<file path="src/rtl/lms_adapt_ctrl.sv">
// ---------------------------------------------------------------------------
// lms_adapt_ctrl
//
// Start-up and tracking sequencer for the receive equalizer LMS loop.
// Walks IDLE -> FILL -> COARSE -> FINE -> TRACK. It measures the windowed
// mean slicer-error energy to declare lock, and on non-convergence or loss
// of lock it goes through RECOVER, which pulses a tap reload before
// refilling the pipeline.
//
// Ports
//   clk           in   system clock
//   i_reset       in   synchronous, active-low reset
//   i_sym_valid   in   one-cycle strobe per baud
//   i_err_I/Q     in   signed slicer error, S(NBT_ERR, NBF_ERR), valid with strobe
//   i_freeze      in   level; halts adaptation and all counters
//   o_lms_en      out  LMS tap-update enable
//   o_lms_step    out  signed LMS step, S(NBT_LMS_STEP, NBT_LMS_STEP-1)
//   o_taps_clear  out  one-cycle pulse on RECOVER entry
//   o_locked      out  high only in TRACK
//   o_state       out  IDLE=0 FILL=1 COARSE=2 FINE=3 TRACK=4 RECOVER=5
//   o_err_energy  out  mean energy of the last completed window, unsigned
//
// All outputs are registered from the next-state logic, so they change on
// the same edge as the state register.
// ---------------------------------------------------------------------------
module lms_adapt_ctrl #(
   parameter int NBT_ERR      = 12,
   parameter int NBF_ERR      = 9,
   parameter int NBT_LMS_STEP = 12,
   parameter logic signed [NBT_LMS_STEP-1:0] STEP_COARSE = 12'sh010,
   parameter logic signed [NBT_LMS_STEP-1:0] STEP_FINE   = 12'sh001,
   parameter int NFILL        = 64,
   parameter int NCOARSE      = 4096,
   parameter int NWIN_LOG2    = 8,
   parameter int MAX_FINE_WIN = 64,
   parameter logic [2*NBT_ERR:0] THR_LOCK   = 25'd2621,
   parameter logic [2*NBT_ERR:0] THR_UNLOCK = 25'd10486
) (
   input  logic                           clk,
   input  logic                           i_reset,
   input  logic                           i_sym_valid,
   input  logic signed [NBT_ERR-1:0]      i_err_I,
   input  logic signed [NBT_ERR-1:0]      i_err_Q,
   input  logic                           i_freeze,
   output logic                           o_lms_en,
   output logic signed [NBT_LMS_STEP-1:0] o_lms_step,
   output logic                           o_taps_clear,
   output logic                           o_locked,
   output logic [2:0]                     o_state,
   output logic [2*NBT_ERR:0]             o_err_energy
);

   // Energy word: sum of two exact squares needs one bit above 2*NBT_ERR.
   localparam int E_W    = 2*NBT_ERR + 1;
   // Accumulator holds 2^NWIN_LOG2 energy words without overflow.
   localparam int ACC_W  = E_W + NWIN_LOG2;
   localparam int CNT_MAX = (NCOARSE > NFILL) ? NCOARSE : NFILL;
   localparam int CNT_W  = $clog2(CNT_MAX + 1);
   localparam int FW_W   = $clog2(MAX_FINE_WIN + 1);

   // Thresholds must be ordered and the error format must have an integer bit.
   if ((THR_UNLOCK <= THR_LOCK) || (NBF_ERR >= NBT_ERR)) begin : g_param_check
      $error("lms_adapt_ctrl: inconsistent threshold or error format parameters");
   end

   typedef enum logic [2:0] {
      ST_IDLE    = 3'd0,
      ST_FILL    = 3'd1,
      ST_COARSE  = 3'd2,
      ST_FINE    = 3'd3,
      ST_TRACK   = 3'd4,
      ST_RECOVER = 3'd5
   } state_t;

   state_t                    r_state;
   logic [CNT_W-1:0]          r_sym_cnt;
   logic [NWIN_LOG2-1:0]      r_win_cnt;
   logic [FW_W-1:0]           r_fine_win;
   logic [ACC_W-1:0]          r_acc;
   logic [E_W-1:0]            r_energy;
   logic                      r_lms_en;
   logic signed [NBT_LMS_STEP-1:0] r_lms_step;
   logic                      r_taps_clear;
   logic                      r_locked;

   state_t                    w_state_nxt;
   logic [CNT_W-1:0]          w_sym_cnt_nxt;
   logic [NWIN_LOG2-1:0]      w_win_cnt_nxt;
   logic [FW_W-1:0]           w_fine_win_nxt;
   logic [ACC_W-1:0]          w_acc_nxt;
   logic [E_W-1:0]            w_energy_nxt;
   logic                      w_lms_en_nxt;
   logic signed [NBT_LMS_STEP-1:0] w_lms_step_nxt;
   logic                      w_taps_clear_nxt;
   logic                      w_locked_nxt;

   logic                      w_stb;
   logic                      w_win_last;
   logic signed [2*NBT_ERR-1:0] w_sq_i;
   logic signed [2*NBT_ERR-1:0] w_sq_q;
   logic [E_W-1:0]            w_e;
   logic [ACC_W-1:0]          w_acc_sum;
   logic [E_W-1:0]            w_mean;
   logic                      w_unused_acc_lsb;

   // A strobe coinciding with freeze is dropped entirely.
   assign w_stb      = i_sym_valid & ~i_freeze;
   assign w_win_last = &r_win_cnt;

   // Squares are non-negative and at most 2^(2*NBT_ERR-2), so the MSB is
   // always zero and zero-extension is exact.
   assign w_sq_i    = i_err_I * i_err_I;
   assign w_sq_q    = i_err_Q * i_err_Q;
   assign w_e       = {1'b0, w_sq_i} + {1'b0, w_sq_q};
   assign w_acc_sum = r_acc + ACC_W'(w_e);
   // Divide by the window length by dropping the low bits (truncation).
   assign w_mean    = w_acc_sum[ACC_W-1:NWIN_LOG2];
   assign w_unused_acc_lsb = &w_acc_sum[NWIN_LOG2-1:0];

   // Next-state, counter, accumulator and output decode.
   always_comb begin
      w_state_nxt      = r_state;
      w_sym_cnt_nxt    = r_sym_cnt;
      w_win_cnt_nxt    = r_win_cnt;
      w_fine_win_nxt   = r_fine_win;
      w_acc_nxt        = r_acc;
      w_energy_nxt     = r_energy;
      w_lms_en_nxt     = 1'b0;
      w_lms_step_nxt   = '0;
      w_taps_clear_nxt = 1'b0;
      w_locked_nxt     = 1'b0;

      case (r_state)
         ST_IDLE: begin
            w_state_nxt   = ST_FILL;
            w_sym_cnt_nxt = '0;
         end

         ST_FILL: begin
            if (w_stb) begin
               if (r_sym_cnt == CNT_W'(NFILL - 1)) begin
                  w_state_nxt   = ST_COARSE;
                  w_sym_cnt_nxt = '0;
               end else begin
                  w_sym_cnt_nxt = r_sym_cnt + CNT_W'(1);
               end
            end else begin
               w_sym_cnt_nxt = r_sym_cnt;
            end
         end

         ST_COARSE: begin
            if (w_stb) begin
               if (r_sym_cnt == CNT_W'(NCOARSE - 1)) begin
                  // FINE starts with a fresh window and fine-window budget.
                  w_state_nxt    = ST_FINE;
                  w_sym_cnt_nxt  = '0;
                  w_win_cnt_nxt  = '0;
                  w_acc_nxt      = '0;
                  w_fine_win_nxt = '0;
               end else begin
                  w_sym_cnt_nxt = r_sym_cnt + CNT_W'(1);
               end
            end else begin
               w_sym_cnt_nxt = r_sym_cnt;
            end
         end

         ST_FINE, ST_TRACK: begin
            if (w_stb) begin
               if (w_win_last) begin
                  w_energy_nxt  = w_mean;
                  w_acc_nxt     = '0;
                  w_win_cnt_nxt = '0;
                  if (r_state == ST_FINE) begin
                     if (w_mean < THR_LOCK) begin
                        w_state_nxt = ST_TRACK;
                     end else if (r_fine_win == FW_W'(MAX_FINE_WIN - 1)) begin
                        w_state_nxt    = ST_RECOVER;
                        w_fine_win_nxt = '0;
                     end else begin
                        w_fine_win_nxt = r_fine_win + FW_W'(1);
                     end
                  end else begin
                     // Strict compare: equal to the unlock threshold stays locked.
                     if (w_mean > THR_UNLOCK) begin
                        w_state_nxt = ST_RECOVER;
                     end else begin
                        w_state_nxt = ST_TRACK;
                     end
                  end
               end else begin
                  w_acc_nxt     = w_acc_sum;
                  w_win_cnt_nxt = r_win_cnt + NWIN_LOG2'(1);
               end
            end else begin
               w_acc_nxt = r_acc;
            end
         end

         ST_RECOVER: begin
            w_state_nxt   = ST_FILL;
            w_sym_cnt_nxt = '0;
         end

         default: begin
            w_state_nxt   = ST_IDLE;
            w_sym_cnt_nxt = '0;
         end
      endcase

      // Outputs follow the state being entered so they line up with o_state.
      case (w_state_nxt)
         ST_COARSE: begin
            w_lms_en_nxt   = ~i_freeze;
            w_lms_step_nxt = STEP_COARSE;
         end
         ST_FINE: begin
            w_lms_en_nxt   = ~i_freeze;
            w_lms_step_nxt = STEP_FINE;
         end
         ST_TRACK: begin
            w_lms_en_nxt   = ~i_freeze;
            w_lms_step_nxt = STEP_FINE;
            w_locked_nxt   = 1'b1;
         end
         ST_RECOVER: begin
            w_taps_clear_nxt = 1'b1;
         end
         default: begin
            w_lms_en_nxt   = 1'b0;
            w_lms_step_nxt = '0;
         end
      endcase
   end

   // State, counters, accumulator and registered outputs.
   always_ff @(posedge clk) begin
      if (!i_reset) begin
         r_state      <= ST_IDLE;
         r_sym_cnt    <= '0;
         r_win_cnt    <= '0;
         r_fine_win   <= '0;
         r_acc        <= '0;
         r_energy     <= '0;
         r_lms_en     <= 1'b0;
         r_lms_step   <= '0;
         r_taps_clear <= 1'b0;
         r_locked     <= 1'b0;
      end else begin
         r_state      <= w_state_nxt;
         r_sym_cnt    <= w_sym_cnt_nxt;
         r_win_cnt    <= w_win_cnt_nxt;
         r_fine_win   <= w_fine_win_nxt;
         r_acc        <= w_acc_nxt;
         r_energy     <= w_energy_nxt;
         r_lms_en     <= w_lms_en_nxt;
         r_lms_step   <= w_lms_step_nxt;
         r_taps_clear <= w_taps_clear_nxt;
         r_locked     <= w_locked_nxt;
      end
   end

   assign o_state      = r_state;
   assign o_lms_en     = r_lms_en;
   assign o_lms_step   = r_lms_step;
   assign o_taps_clear = r_taps_clear;
   assign o_locked     = r_locked;
   assign o_err_energy = r_energy;

endmodule
</file>
<file path="config.mk">
export PLATFORM = asap7
export DESIGN_NAME = lms_adapt_ctrl
export DESIGN_NICKNAME = d
export VERILOG_FILES = /design/src/rtl/lms_adapt_ctrl.sv
export SDC_FILE = /design/constraint.sdc
export NUM_CORES = 1
export LEC_CHECK = 0
export ABC_AREA = 1
export BUFFER_PORTS_ARGS = -buffer_cell BUFx2_ASAP7_75t_R
export CORE_ASPECT_RATIO = 0.8
export CORE_UTILIZATION = 29
export CORNER = BC
export CTS_CLUSTER_SIZE = 28
export DETAILED_ROUTE_END_ITERATION = 6
export GPL_ROUTABILITY_DRIVEN = 1
export HOLD_SLACK_MARGIN = 8.0
export SLEW_MARGIN = 20
export SYNTH_ARGS = -nofsm -noshare
export SYNTH_HDL_FRONTEND = slang
export SYNTH_SLANG_ARGS = --single-unit
</file>
<file path="constraint.sdc">
# times in ps, capacitances in fF
create_clock -name clk -period 1310 [get_ports clk]
set_input_delay 196.5 -clock clk [delete_from_list [all_inputs] [get_ports clk]]
set_output_delay 196.5 -clock clk [all_outputs]
set_load 1 [all_outputs]
</file>
; ---- Yosys cells after proc, flatten, opt, wreduce, memory -nomap -nowiden
; Index checks and enable logic that the tools add are counted.
[word_totals]
ff_bits = 104
inputBits = 28
word_cells = 90
out_inout_bits = 43
[op_classes]
n_addsub = 5
magnitude_cmp = 2
n_bitwise = 3
muxes = 37
eq_ne = 19
mul = 2
n_reduce_logical = 12
[ops]
columns = cell, n
row1 = $mux 33, 4
row2 = $pmux 33 s2, 1
row3 = $mux 13, 4
row4 = $mux 7, 7
row5 = $mul 12x12->24, 2
row6 = $pmux 13 s3, 1
row7 = $add 33x25->33, 1
row8 = $mux 8, 4
row9 = $mux 3, 9
row10 = $add 24x24->25, 1
row11 = $gt 25x14->1 const B, 1
row12 = $lt 25x12->1 const B, 1
row13 = $pmux 8 s2, 1
row14 = $ne 2x2->1 const B, 7
row15 = $pmux 7 s2, 1
row16 = $add 13x1->13 const B, 1
row17 = $eq 13x12->1 const B, 1
row18 = $eq 13x6->1 const B, 1
row19 = $eq 3x2->1 const B, 4
row20 = $eq 3x3->1 const B, 4
row21 = $pmux 3 s4, 1
row22 = $pmux 5 s2, 1
row23 = $reduce_and 10->1, 1
row24 = $add 8x1->8 const B, 1
row25 = 15 further kinds, 20

; ---- Depth between registers and ports, before layout
; Gate-level depths: netlist (run 1).
[logic_depth]
ltp_word = 12
ltp_mapped = 42
depth_no_buf = 41

; ---- Least setup slack after synthesis (run 1)
; Ideal clock, no wire load.
[synth_timing]
kind = in2reg
startpoint = input port i_err_Q[11]
endpoint = register r_fine_win[2]
cell_stages = 38
setup_time_ps = 15.1
required_time_ps = 1294.9
path_slack_ps = 292.0
arrival_ps = 1002.9
path_buffers = 4
cell_sequence = BUFx2 > BUFx2 > BUFx2 > NAND2x1 > FAx1 > FAx1 > INVx1 > FAx1 > INVx1 > FAx1 > INVx1 > FAx1 > XOR2x2 > AND2x2 > AOI221x1 > OAI21x1 > AO21x1 > AO21x1 > (+2 left out) > XOR2x2 > FAx1 > XNOR2x2 > AND2x2 > AND2x2 > AND2x2 > OR3x1 > INVx1 > OAI21x1 > XOR2x2 > NAND2x1 > NOR2x1 > NAND2x2 > NOR2x2 > AOI21x1 > BUFx6f > AND3x1 > OA21x2
[synth_via]
elab_chain_len = 6
[synth_rtl]
columns = item, line_no
row1 = start: declaration, 43  ; input logic signed [NBT_ERR-1:0] i_err_Q,
row2 = $mul 12x12->24, 113  ; assign w_sq_q = i_err_Q * i_err_Q;
row3 = $add 24x24->25, 114  ; assign w_e = {1'b0, w_sq_i} + {1'b0, w_sq_q};
row4 = $add 33x25->33, 115  ; assign w_acc_sum = r_acc + ACC_W'(w_e);
row5 = $lt 25x12->1, 176  ; if (w_mean < THR_LOCK) begin
row6 = $ne 2x2->1 (no line), -
row7 = $reduce_and 7->1 (no line), -
row8 = end signal: assignment, 254  ; r_fine_win <= w_fine_win_nxt;
row9 = end: declaration, 78  ; logic [FW_W-1:0] r_fine_win;
; No other way between the ends.
; A chain may end at the register's enable or synchronous reset.

; ---- Worst setup path in the final report (run 1)
[layout_timing]
startpoint = input port i_err_Q[11]
endpoint = register r_fine_win[3]
; Same word-level chain as after synthesis.

==> impl_metrics.csv, run 1 <==
group,metric,value,unit
drt,viasPerCell,6.59,
layout,final_nets,2153,
floorplan,die_area,869,sq um
clock_tree,clkTransAtPathRegs,15,ps
clock_tree,cts_setup_buffers,0,
floorplan,ios,71,
status,outcome,"finished, final reports clean",
logic_synthesis,yosys.area.top_type,"FAx1",
floorplan,initial_core_util,29.4,%
setup_path,critPathLaunchType,"primary input",
clock_tree,clock_sinks,94,
clock_tree,root_buffer,"BUFx8",
logic_synthesis,synth_area,219,sq um
logic_synthesis,yosys-top-cells-area,"FAx1 17%, XOR2x2 15%, DFFHQNx1 13%",
place,numPortBuffers,60,
flow_run,max_cap_violations,0,
drt,drt-initial-drc-count,274,
place,dp_hpwl,3.56,mm
grt,grt_pass1_wl,6.95,mm
clock_tree,clk_latency,47,ps
clock_tree,htree_levels,3,
setup_path,cp_num_buf_inv,6,
logic_synthesis,netlist.area_leader.share,17.4,%
setup_path,crit_fanout,26,
clock_tree,cts_tree,"built",
floorplan,fp.dieW,32.7,um
setup_path,crit_path_top_delay_cell,"FAx1",
clock_tree,ctsLongestPathBuffers,2,
logic_synthesis,synthCells,1927,
sta,hold_viol,0,
logic_synthesis,synthFlopType,"DFFHQNx1",
grt,grt_pass1_vias,14285,
layout,seq_area,27.4,sq um
setup_path,reg2regPathDepth,22,
worst_hold_path,hold_class,"reg -> reg",
sta,clock_skew,4.35,ps
worst_hold_path,worstHoldPathCells,1,
setup_path,crit_required,1347,ps
logic_synthesis,avgSynthCellArea,0.114,sq um
logic_synthesis,synth_seq_area_share,12.5,%
clock_tree,post_cts_resized,0,
setup_path,cp_slowest_stage_delay,83,ps
sta,timing.fmax,0.991,GHz
floorplan,core_area,745,sq um
grt,grt_overflow,0,
logic_synthesis,yosysWarnings,1,
logic_synthesis,synth.distinct_cells,43,
clock_tree,numCtsBuffers,9,
logic_synthesis,async_flop_share,0,%
logic_synthesis,synth.most_common_cell,"INVx1",
sta,period_needed,1009,ps
sta,maxSlewViolCount,0,
setup_path,cp.depth,33,
layout,area_growth,4.38,%
place,gp_congestion,0.574,
setup_path,path_class,"in -> reg",
layout,num_antenna_cells,0,
setup_path,worstSetupEndpointType,"flip-flop",
grt,grt_max_degree,43,
layout,multiInputGateArea,167,sq um
logic_synthesis,synthTopCellsByCount,"439 x INVx1, 220 x AND2x2, 211 x XOR2x2",
sta,setup_tns,0,ps
drt,drc_errors,0,
drt,firstDrtPassIters,4,
grt,grt_util_all_layers,6.03,%
sta,rsz0062_at_grt,"false",
floorplan,fp-row-count,90,
layout,n_fill_cell,3473,
sta,fin_crit_sh,77.0,%
layout,drive_gt1_share,34.4,%
drt,detail-route-antenna-nets,0,
floorplan,dieHeight,26.6,um
drt,wirelength,4.20,mm
setup_path,r2r_setup_slack,819,ps
setup_path,critPathTopFamily,"adder cells",
sta,worst_slew_pin_slew,151,ps
logic_synthesis,yosys_register_bits,94,
setup_path,arrival,1046,ps
clock_tree,hold_buffers,0,
sta,relSlewSlack,52.8,%
drt,vias,14296,
sta,timing.final.setup_violations,0,
drt,avgRoutedWirePerCell,1.93,um
[per-stage QoR]
step | setup WS [ps] | std cells | cell area [sq um] | util (%) | hold slack (ps)
2_1_floorplan | 292 | 1936 | 219 | - | 39.3
3_3_place_gp | 262 | 2153 | 225 | 30.2 | 40.6
3_5_place_dp | 250 | 2153 | 225 | 30.2 | 40.8
4_1_cts | 306 | 2169 | 228 | 30.6 | 41.8
5_1_grt | 264 | 2169 | 228 | 30.6 | 42.5
6_report | 301 | 2169 | 228 | 30.6 | 41.9
[worst register-to-register path, delay by kind of cell (launching register included)]
kind	cells	stage delay (ps)
fa+ha+maj	1	70
buf+inv	1	9
flops	1	46
compound gates	11	192
simple gates	9	168
[layout make-up]
| type | count | share of cell area, % |
|---|---|---|
| sequential | 94 | 12.0 |
| clock buffer | 12 | 1.10 |
| tap | 226 | 2.89 |
| multi-input combinational | 1319 | 73.0 |
| inverter | 444 | 8.54 |
| clock inverter | 4 | 0.402 |
| timing repair buffer | 60 | 1.92 |
| tie | 10 | 0.192 |
[per-layer routing]
metal / vias up / GRT usage (%) / routed length [um]
M4: 68 / 1.54 / 305
M3: 565 / 12.0 / 2020
M6: 0 / 0 / 0
M7: - / 0 / 0
M1: 5472 / - / -
M5: 0 / 0.993 / 86
M2: 8191 / 14.7 / 1790
[placed cells by master, fill, tap and decap left out, types with 6 or more instances in the layout]
master    count
AND2x2      220
AND3x1       45
AO21x1      101
AO32x1       47
AOI21x1      49
AOI22x1       9
BUFx2        61
BUFx8         9
DFFHQNx1     94
FAx1        187
INVx1       439
MAJx2        18
NAND2x1      85
NAND3x1       8
NOR2x1      114
NOR2x2        6
OA21x2       63
OAI21x1      40
OAI22x1      14
OR2x2         9
TIELOx1      10
XNOR2x2      41
XOR2x2      211
[registers in the layout (all words and copies together) (netlist names)]
signal,flops
o_state,3
o_lms_en,1
r_win_cnt,8
r_sym_cnt,13
o_err_energy,25
r_acc,33
o_taps_clear,1
o_locked,1
o_lms_step,2
r_fine_win,7
[path summary, 6_finish.rpt]
check	endpoint	start
worst max-delay path	r_fine_win[3]$_SDFFE_PN0P_	i_err_Q[11]
worst min-delay path	r_acc[24]$_SDFFE_PN0P_	r_acc[24]$_SDFFE_PN0P_
worst max register to register	r_fine_win[3]$_SDFFE_PN0P_	r_acc[2]$_SDFFE_PN0P_
worst min register to register	r_acc[24]$_SDFFE_PN0P_	r_acc[24]$_SDFFE_PN0P_
[cell families after synthesis]
| family | synth area share [%] |
|---|---|
| xor+xnor | 19.2 |
| simple gates | 21.3 |
| buf+inv | 11.3 |
| other cells | 0.0200 |
| compound gates | 17.1 |
| fa+ha+maj | 18.5 |
| flops | 12.5 |
Power of run 1 is not shown: default switching activity piles up to over one toggle a cycle in this logic, so the estimate is an artifact.
==> run 2: changes to the inputs <==
ABC_AREA = 0   (was 1)
clock period = 910 ps   (was 1310 ps; I/O delays follow)
==> run 2 against run 1 <==
Effect of this change:
- the run now ends with negative setup slack unresolved
- core utilization is 5.1 points higher
- global-route usage grew 0.38 points
- critical path depth up 4
- clock skew fell by 1.0 ps
- non-clock buffer count rose by 427
- area after synthesis is 2.9% higher
- hold slack got worse by 0.31 ps
- largest cell class unchanged
==> impl_metrics.csv, run 2 <==
group,metric,value,unit
grt,grt_max_degree,75,
worst_hold_path,hold_class,"reg -> reg",
place,gp_congestion,0.570,
place,numPortBuffers,60,
setup_path,crit_required,947,ps
flow_run,max_cap_violations,0,
layout,final_nets,2563,
sta,relSlewSlack,34.3,%
logic_synthesis,netlist.area_leader.share,17.0,%
sta,hold_viol,0,
layout,seq_area,27.4,sq um
floorplan,die_area,892,sq um
logic_synthesis,synthCells,1933,
layout,final_common_cell,"BUFx3",
logic_synthesis,yosysWarnings,1,
logic_synthesis,synthAdderAreaFrac,21.6,%
setup_path,arrival,1034,ps
drt,detail-route-antenna-nets,0,
floorplan,ios,71,
layout,utilization,35.8,%
grt,grt_pass1_vias,16420,
grt,grt_overflow,0,
grt,grt_use_m4,1.08,%
grt,m2_usage,15.9,%
logic_synthesis,yosys_register_bits,94,
floorplan,initial_core_util,29.5,%
drt,firstDrtPassIters,4,
grt,grt_pass1_wl,7.75,mm
drt,wirelength,4.71,mm
sta,rsz0062_at_grt,"true",
layout,num_antenna_cells,0,
drt,viasPerCell,6.59,
drt,avgRoutedWirePerCell,1.82,um
layout,drive_gt1_share,51.6,%
sta,fin_crit_sh,110,%
sta,clock_skew,3.34,ps
clock_tree,htree_levels,3,
clock_tree,clk_latency,45,ps
status,failed_checks,"negative setup slack",
clock_tree,root_buffer,"BUFx8",
logic_synthesis,async_flop_share,0,%
clock_tree,ctsLongestPathBuffers,2,
sta,maxSlewViolCount,0,
clock_tree,cts_tree,"built",
layout,area_growth,21.5,%
setup_path,crit_path_top_delay_cell,"FAx1",
floorplan,fp-row-count,91,
setup_path,path_class,"in -> reg",
sta,timing.final.setup_violations,15,
layout,n_fill_cell,3588,
logic_synthesis,synth-compound-area-share,16.6,%
clock_tree,hold_buffers,0,
setup_path,crit_fanout,5,
logic_synthesis,synthXorXnorAreaFrac,17.3,%
drt,drt-initial-drc-count,355,
floorplan,dieHeight,26.9,um
logic_synthesis,synth.distinct_cells,46,
place,dp_hpwl,4.04,mm
logic_synthesis,yosys.area_share.simple,22.3,%
grt,grt_util_all_layers,6.41,%
sta,worst_slew_pin_slew,210,ps
logic_synthesis,synthTopCellsByCount,"360 x INVx1, 195 x AND2x2, 187 x FAx1",
logic_synthesis,synth_area,225,sq um
grt,use_m3,13.3,%
logic_synthesis,synth.most_common_cell,"INVx1",
sta,timing.fmax,1.00,GHz
logic_synthesis,yosys.area.top_type,"FAx1",
clock_tree,clkTransAtPathRegs,15,ps
floorplan,core_area,764,sq um
layout,largest_reg_flops,33,
layout,multiInputGateArea,176,sq um
sta,fin_ws,-87.8,ps
logic_synthesis,synth_comb_area_leader,"simple AND/OR/NAND/NOR gates",
drt,vias,17003,
clock_tree,numCtsBuffers,9,
setup_path,critPathLaunchType,"primary input",
sta,setup_tns,-1218,ps
sta,period_needed,998,ps
setup_path,worstSetupEndpointType,"flip-flop",
setup_path,cp_slowest_stage_delay,47,ps
logic_synthesis,avgSynthCellArea,0.116,sq um
logic_synthesis,yosys-top-cells-area,"FAx1 17%, XNOR2x2 13%, DFFHQNx1 12%",
logic_synthesis,synthFlopType,"DFFHQNx1",
layout,largest-register,"r_acc",
layout,final_cell_mix,"405 x BUFx3, 357 x INVx1, 187 x FAx1",
status,outcome,"finished with violations",
logic_synthesis,synth_seq_area_share,12.2,%
grt,busiest_layer,"M2",
clock_tree,clock_sinks,94,
floorplan,fp.dieW,33.1,um
drt,drc_errors,0,
## run 2: cell types whose count changed in the layout (fill, tap and decap cells not counted), sizes merged, moves of 32 or more
cell / before / now
AOI21: 49 / 9
NOR2: 120 / 47
XNOR2: 45 / 177
MAJ: 18 / 79
AO21: 105 / 73
XOR2: 216 / 66
BUF: 72 / 497
OR3: 3 / 57
INV: 446 / 364
OA211: 5 / 56
## run 2: through the flow
step,area [sq um],hold WS (ps),setup WS (ps),cells
after global placement,266,41.0,-151,2532
after detailed placement,266,41.5,-166,2532
after global routing,273,42.6,-115,2580
after floorplan,227,40.3,-190,1942
after CTS,271,41.8,-83.1,2564
final,273,41.6,-87.8,2580
## run 2: final timing paths
kind,from,endpoint,slack [ps],cells after the start
setup / recovery,i_err_I[0],o_lms_en$_SDFF_PN0_,-88,37
hold / removal,r_acc[8]$_SDFFE_PN0P_,r_acc[8]$_SDFFE_PN0P_,42,1
setup reg to reg,r_acc[2]$_SDFFE_PN0P_,o_lms_en$_SDFF_PN0_,444,14
hold reg to reg,r_acc[8]$_SDFFE_PN0P_,r_acc[8]$_SDFFE_PN0P_,42,1
## run 2: critical path: cells and delay by family
kind / cells / cell delay (ps)
AO/OA/AOI/OAI: 9 / 208
XOR/XNOR: 3 / 77
adder cells (fa/ha/maj): 10 / 299
buffers and inverters: 4 / 64
AND/OR/NAND/NOR: 11 / 242
## run 2: logic make-up (layout without fill, tap and decap cells)
group                    Yosys count  in the layout
other                              1             10
flip-flops                        94             94
buffers and inverters            453            863
adder cells (fa/ha/maj)          266            266
AND/OR/NAND/NOR                  558            558
AO/OA/AOI/OAI                    318            318
XOR/XNOR                         243            243
## run 2: metal layers
metal	vias to the layer above	wire length (um)
M1	6635	-
M2	9614	1980
M3	691	2380
M4	63	293
M5	0	56
M6	0	0
M7	-	0
## run 2: final cells by class
| type | instances | share of cell area, % |
|---|---|---|
| Clock inverter | 5 | 0.325 |
| Tie cell | 10 | 0.160 |
| Sequential cell | 94 | 10.0 |
| Inverter | 361 | 5.80 |
| Clock buffer | 10 | 0.736 |
| Tap cell | 228 | 2.43 |
| Timing Repair Buffer | 487 | 16.2 |
| Multi-Input combinational cell | 1385 | 64.4 |
## run 2: repair_timing
item | in CTS | in global routing
endpoints found under the hold margin | 0 | 0
endpoints found under the setup margin | 19 | 21
gates resized for setup | 36 | 13
pin swaps | 66 | 37
setup buffers | 17 | 16
Power of run 2 is left out for the same reason.
==> run 3: changes to the inputs <==
ABC_AREA = 1   (was 0)
==> run 3 against run 2 <==
Effect of this change:
- the run now ends clean
- sequential share of layout area is 0.94 points higher
- core utilization is 2.2 points lower
- highest routed layer unchanged
- clock skew is 0.60 ps higher
- critical endpoint is now r_fine_win[6]$_SDFFE_PN0P_
==> impl_metrics.csv, run 3 (synthesized netlist as in run 1, its figures left out) <==
group,metric,value,unit
grt,grt_pass1_wl,7.23,mm
sta,clock_skew,3.94,ps
place,gp_congestion,0.570,
clock_tree,clock_sinks,94,
sta,rsz0062_at_grt,"false",
setup_path,crit_top_cell,"FAx1",
drt,wirelength,4.32,mm
sta,worst_slew_pin_slew,150,ps
grt,grt_util_all_layers,6.22,%
setup_path,crit_path_top_delay_cell,"FAx1",
place,numPortBuffers,60,
place,placed_area,247,sq um
clock_tree,cts_tree,"built",
setup_path,path_class,"in -> reg",
place,dp.cells,2390,
sta,fin_crit_sh,96.6,%
floorplan,dieHeight,26.6,um
status,outcome,"finished, final reports clean",
layout,utilization,33.5,%
drt,firstDrtPassIters,4,
clock_tree,clkTransAtPathRegs,14,ps
setup_path,arrival,920,ps
sta,period_needed,879,ps
layout,seq_area,27.4,sq um
clock_tree,numCtsBuffers,9,
layout,finalNonFillerCells,2408,
floorplan,fp-row-count,90,
sta,relSlewSlack,53.1,%
setup_path,cp_slowest_stage_delay,57,ps
layout,final_cell_mix,"439 x INVx1, 224 x BUFx3, 217 x AND2x2",
floorplan,die_area,869,sq um
clock_tree,root_buffer,"BUFx8",
drt,viasPerCell,6.32,
floorplan,initial_core_util,29.4,%
sta,hold_viol,0,
sta,maxSlewViolCount,0,
sta,timing.fmax,1.14,GHz
setup_path,critPathLaunchType,"primary input",
layout,largest_reg_flops,33,
place,dp_hpwl,3.83,mm
layout,final_common_cell,"INVx1",
grt,grt_overflow,0,
layout,n_fill_cell,3572,
grt,grt_max_degree,43,
drt,drt-initial-drc-count,314,
layout,stdcell_area,250,sq um
drt,vias,15218,
floorplan,core_area,745,sq um
sta,timing.final.setup_violations,0,
layout,num_antenna_cells,0,
clock_tree,ctsLongestPathBuffers,2,
drt,drc_errors,0,
clock_tree,post_cts_resized,0,
layout,final_nets,2392,
drt,detail-route-antenna-nets,0,
setup_path,crit_required,951,ps
floorplan,ios,71,
layout,drive_gt1_share,41.9,%
worst_hold_path,hold_class,"reg -> reg",
drt,avgRoutedWirePerCell,1.79,um
clock_tree,clk_latency,45,ps
setup_path,crit_fanout,18,
setup_path,worstSetupEndpointType,"flip-flop",
grt,grt_pass1_vias,15007,
floorplan,fp.dieW,32.7,um
flow_run,max_cap_violations,0,
layout,area_growth,14.2,%
layout,multiInputGateArea,167,sq um
layout,largest-register,"r_acc",
clock_tree,htree_levels,3,
sta,hold-worst-slack,41.8,ps
## run 3: cell types whose count changed in the layout (fill, tap and decap cells not counted), sizes merged, moves of 32 or more
cell,previous run,this run
BUF,497,309
XOR2,66,216
XNOR2,177,45
INV,364,448
NOR2,47,120
MAJ,79,18
OR3,57,3
OA211,56,5
AOI21,9,49
AO21,73,105
## run 3: layout make-up
class                      count  share of cell area (%)
multi-input combinational   1319                    66.8
sequential                    94                    11.0
timing repair buffer         299                    10.5
inverter                     444                    7.81
tap                          226                    2.64
clock buffer                  10                   0.677
clock inverter                 6                   0.414
tie                           10                   0.175
## run 3: repair_timing
item | CTS | global route
setup buffers | 0 | 2
endpoints found under the setup margin | 0 | 7
hold buffers | 0 | 0
## run 3: per-stage QoR
stage                     TNS (ps)  setup slack (ps)
after floorplan                  0             0.400
after global routing             0              1.06
final                            0              30.8
after global placement        -251             -26.0
after detailed placement      -291             -27.6
after CTS                        0              24.1
## run 3: worst paths after layout
kind	start	slack, ps	depth (start not counted)	end
setup / recovery	i_err_Q[11]	31	35	r_fine_win[6]$_SDFFE_PN0P_
setup reg to reg	r_acc[2]$_SDFFE_PN0P_	431	24	r_fine_win[6]$_SDFFE_PN0P_
hold / removal	r_acc[18]$_SDFFE_PN0P_	42	1	r_acc[18]$_SDFFE_PN0P_
hold reg to reg	r_acc[18]$_SDFFE_PN0P_	42	1	r_acc[18]$_SDFFE_PN0P_
## run 3: critical path, delay by kind of cell
family | cells | cell delay (ps)
compound gates | 7 | 105
fa+ha+maj | 5 | 224
buf+inv | 9 | 146
xor+xnor | 5 | 152
simple gates | 9 | 147
## run 3: metal layers
metal / up-vias / routed length (um) / GRT usage [%]
M1: 5955 / - / -
M5: 0 / 67 / 0.809
M4: 72 / 239 / 1.13
M6: 0 / 0 / 0
M7: - / 0 / 0
M3: 444 / 2200 / 13.0
M2: 8747 / 1820 / 15.0
Power of run 3 is left out for the same reason.
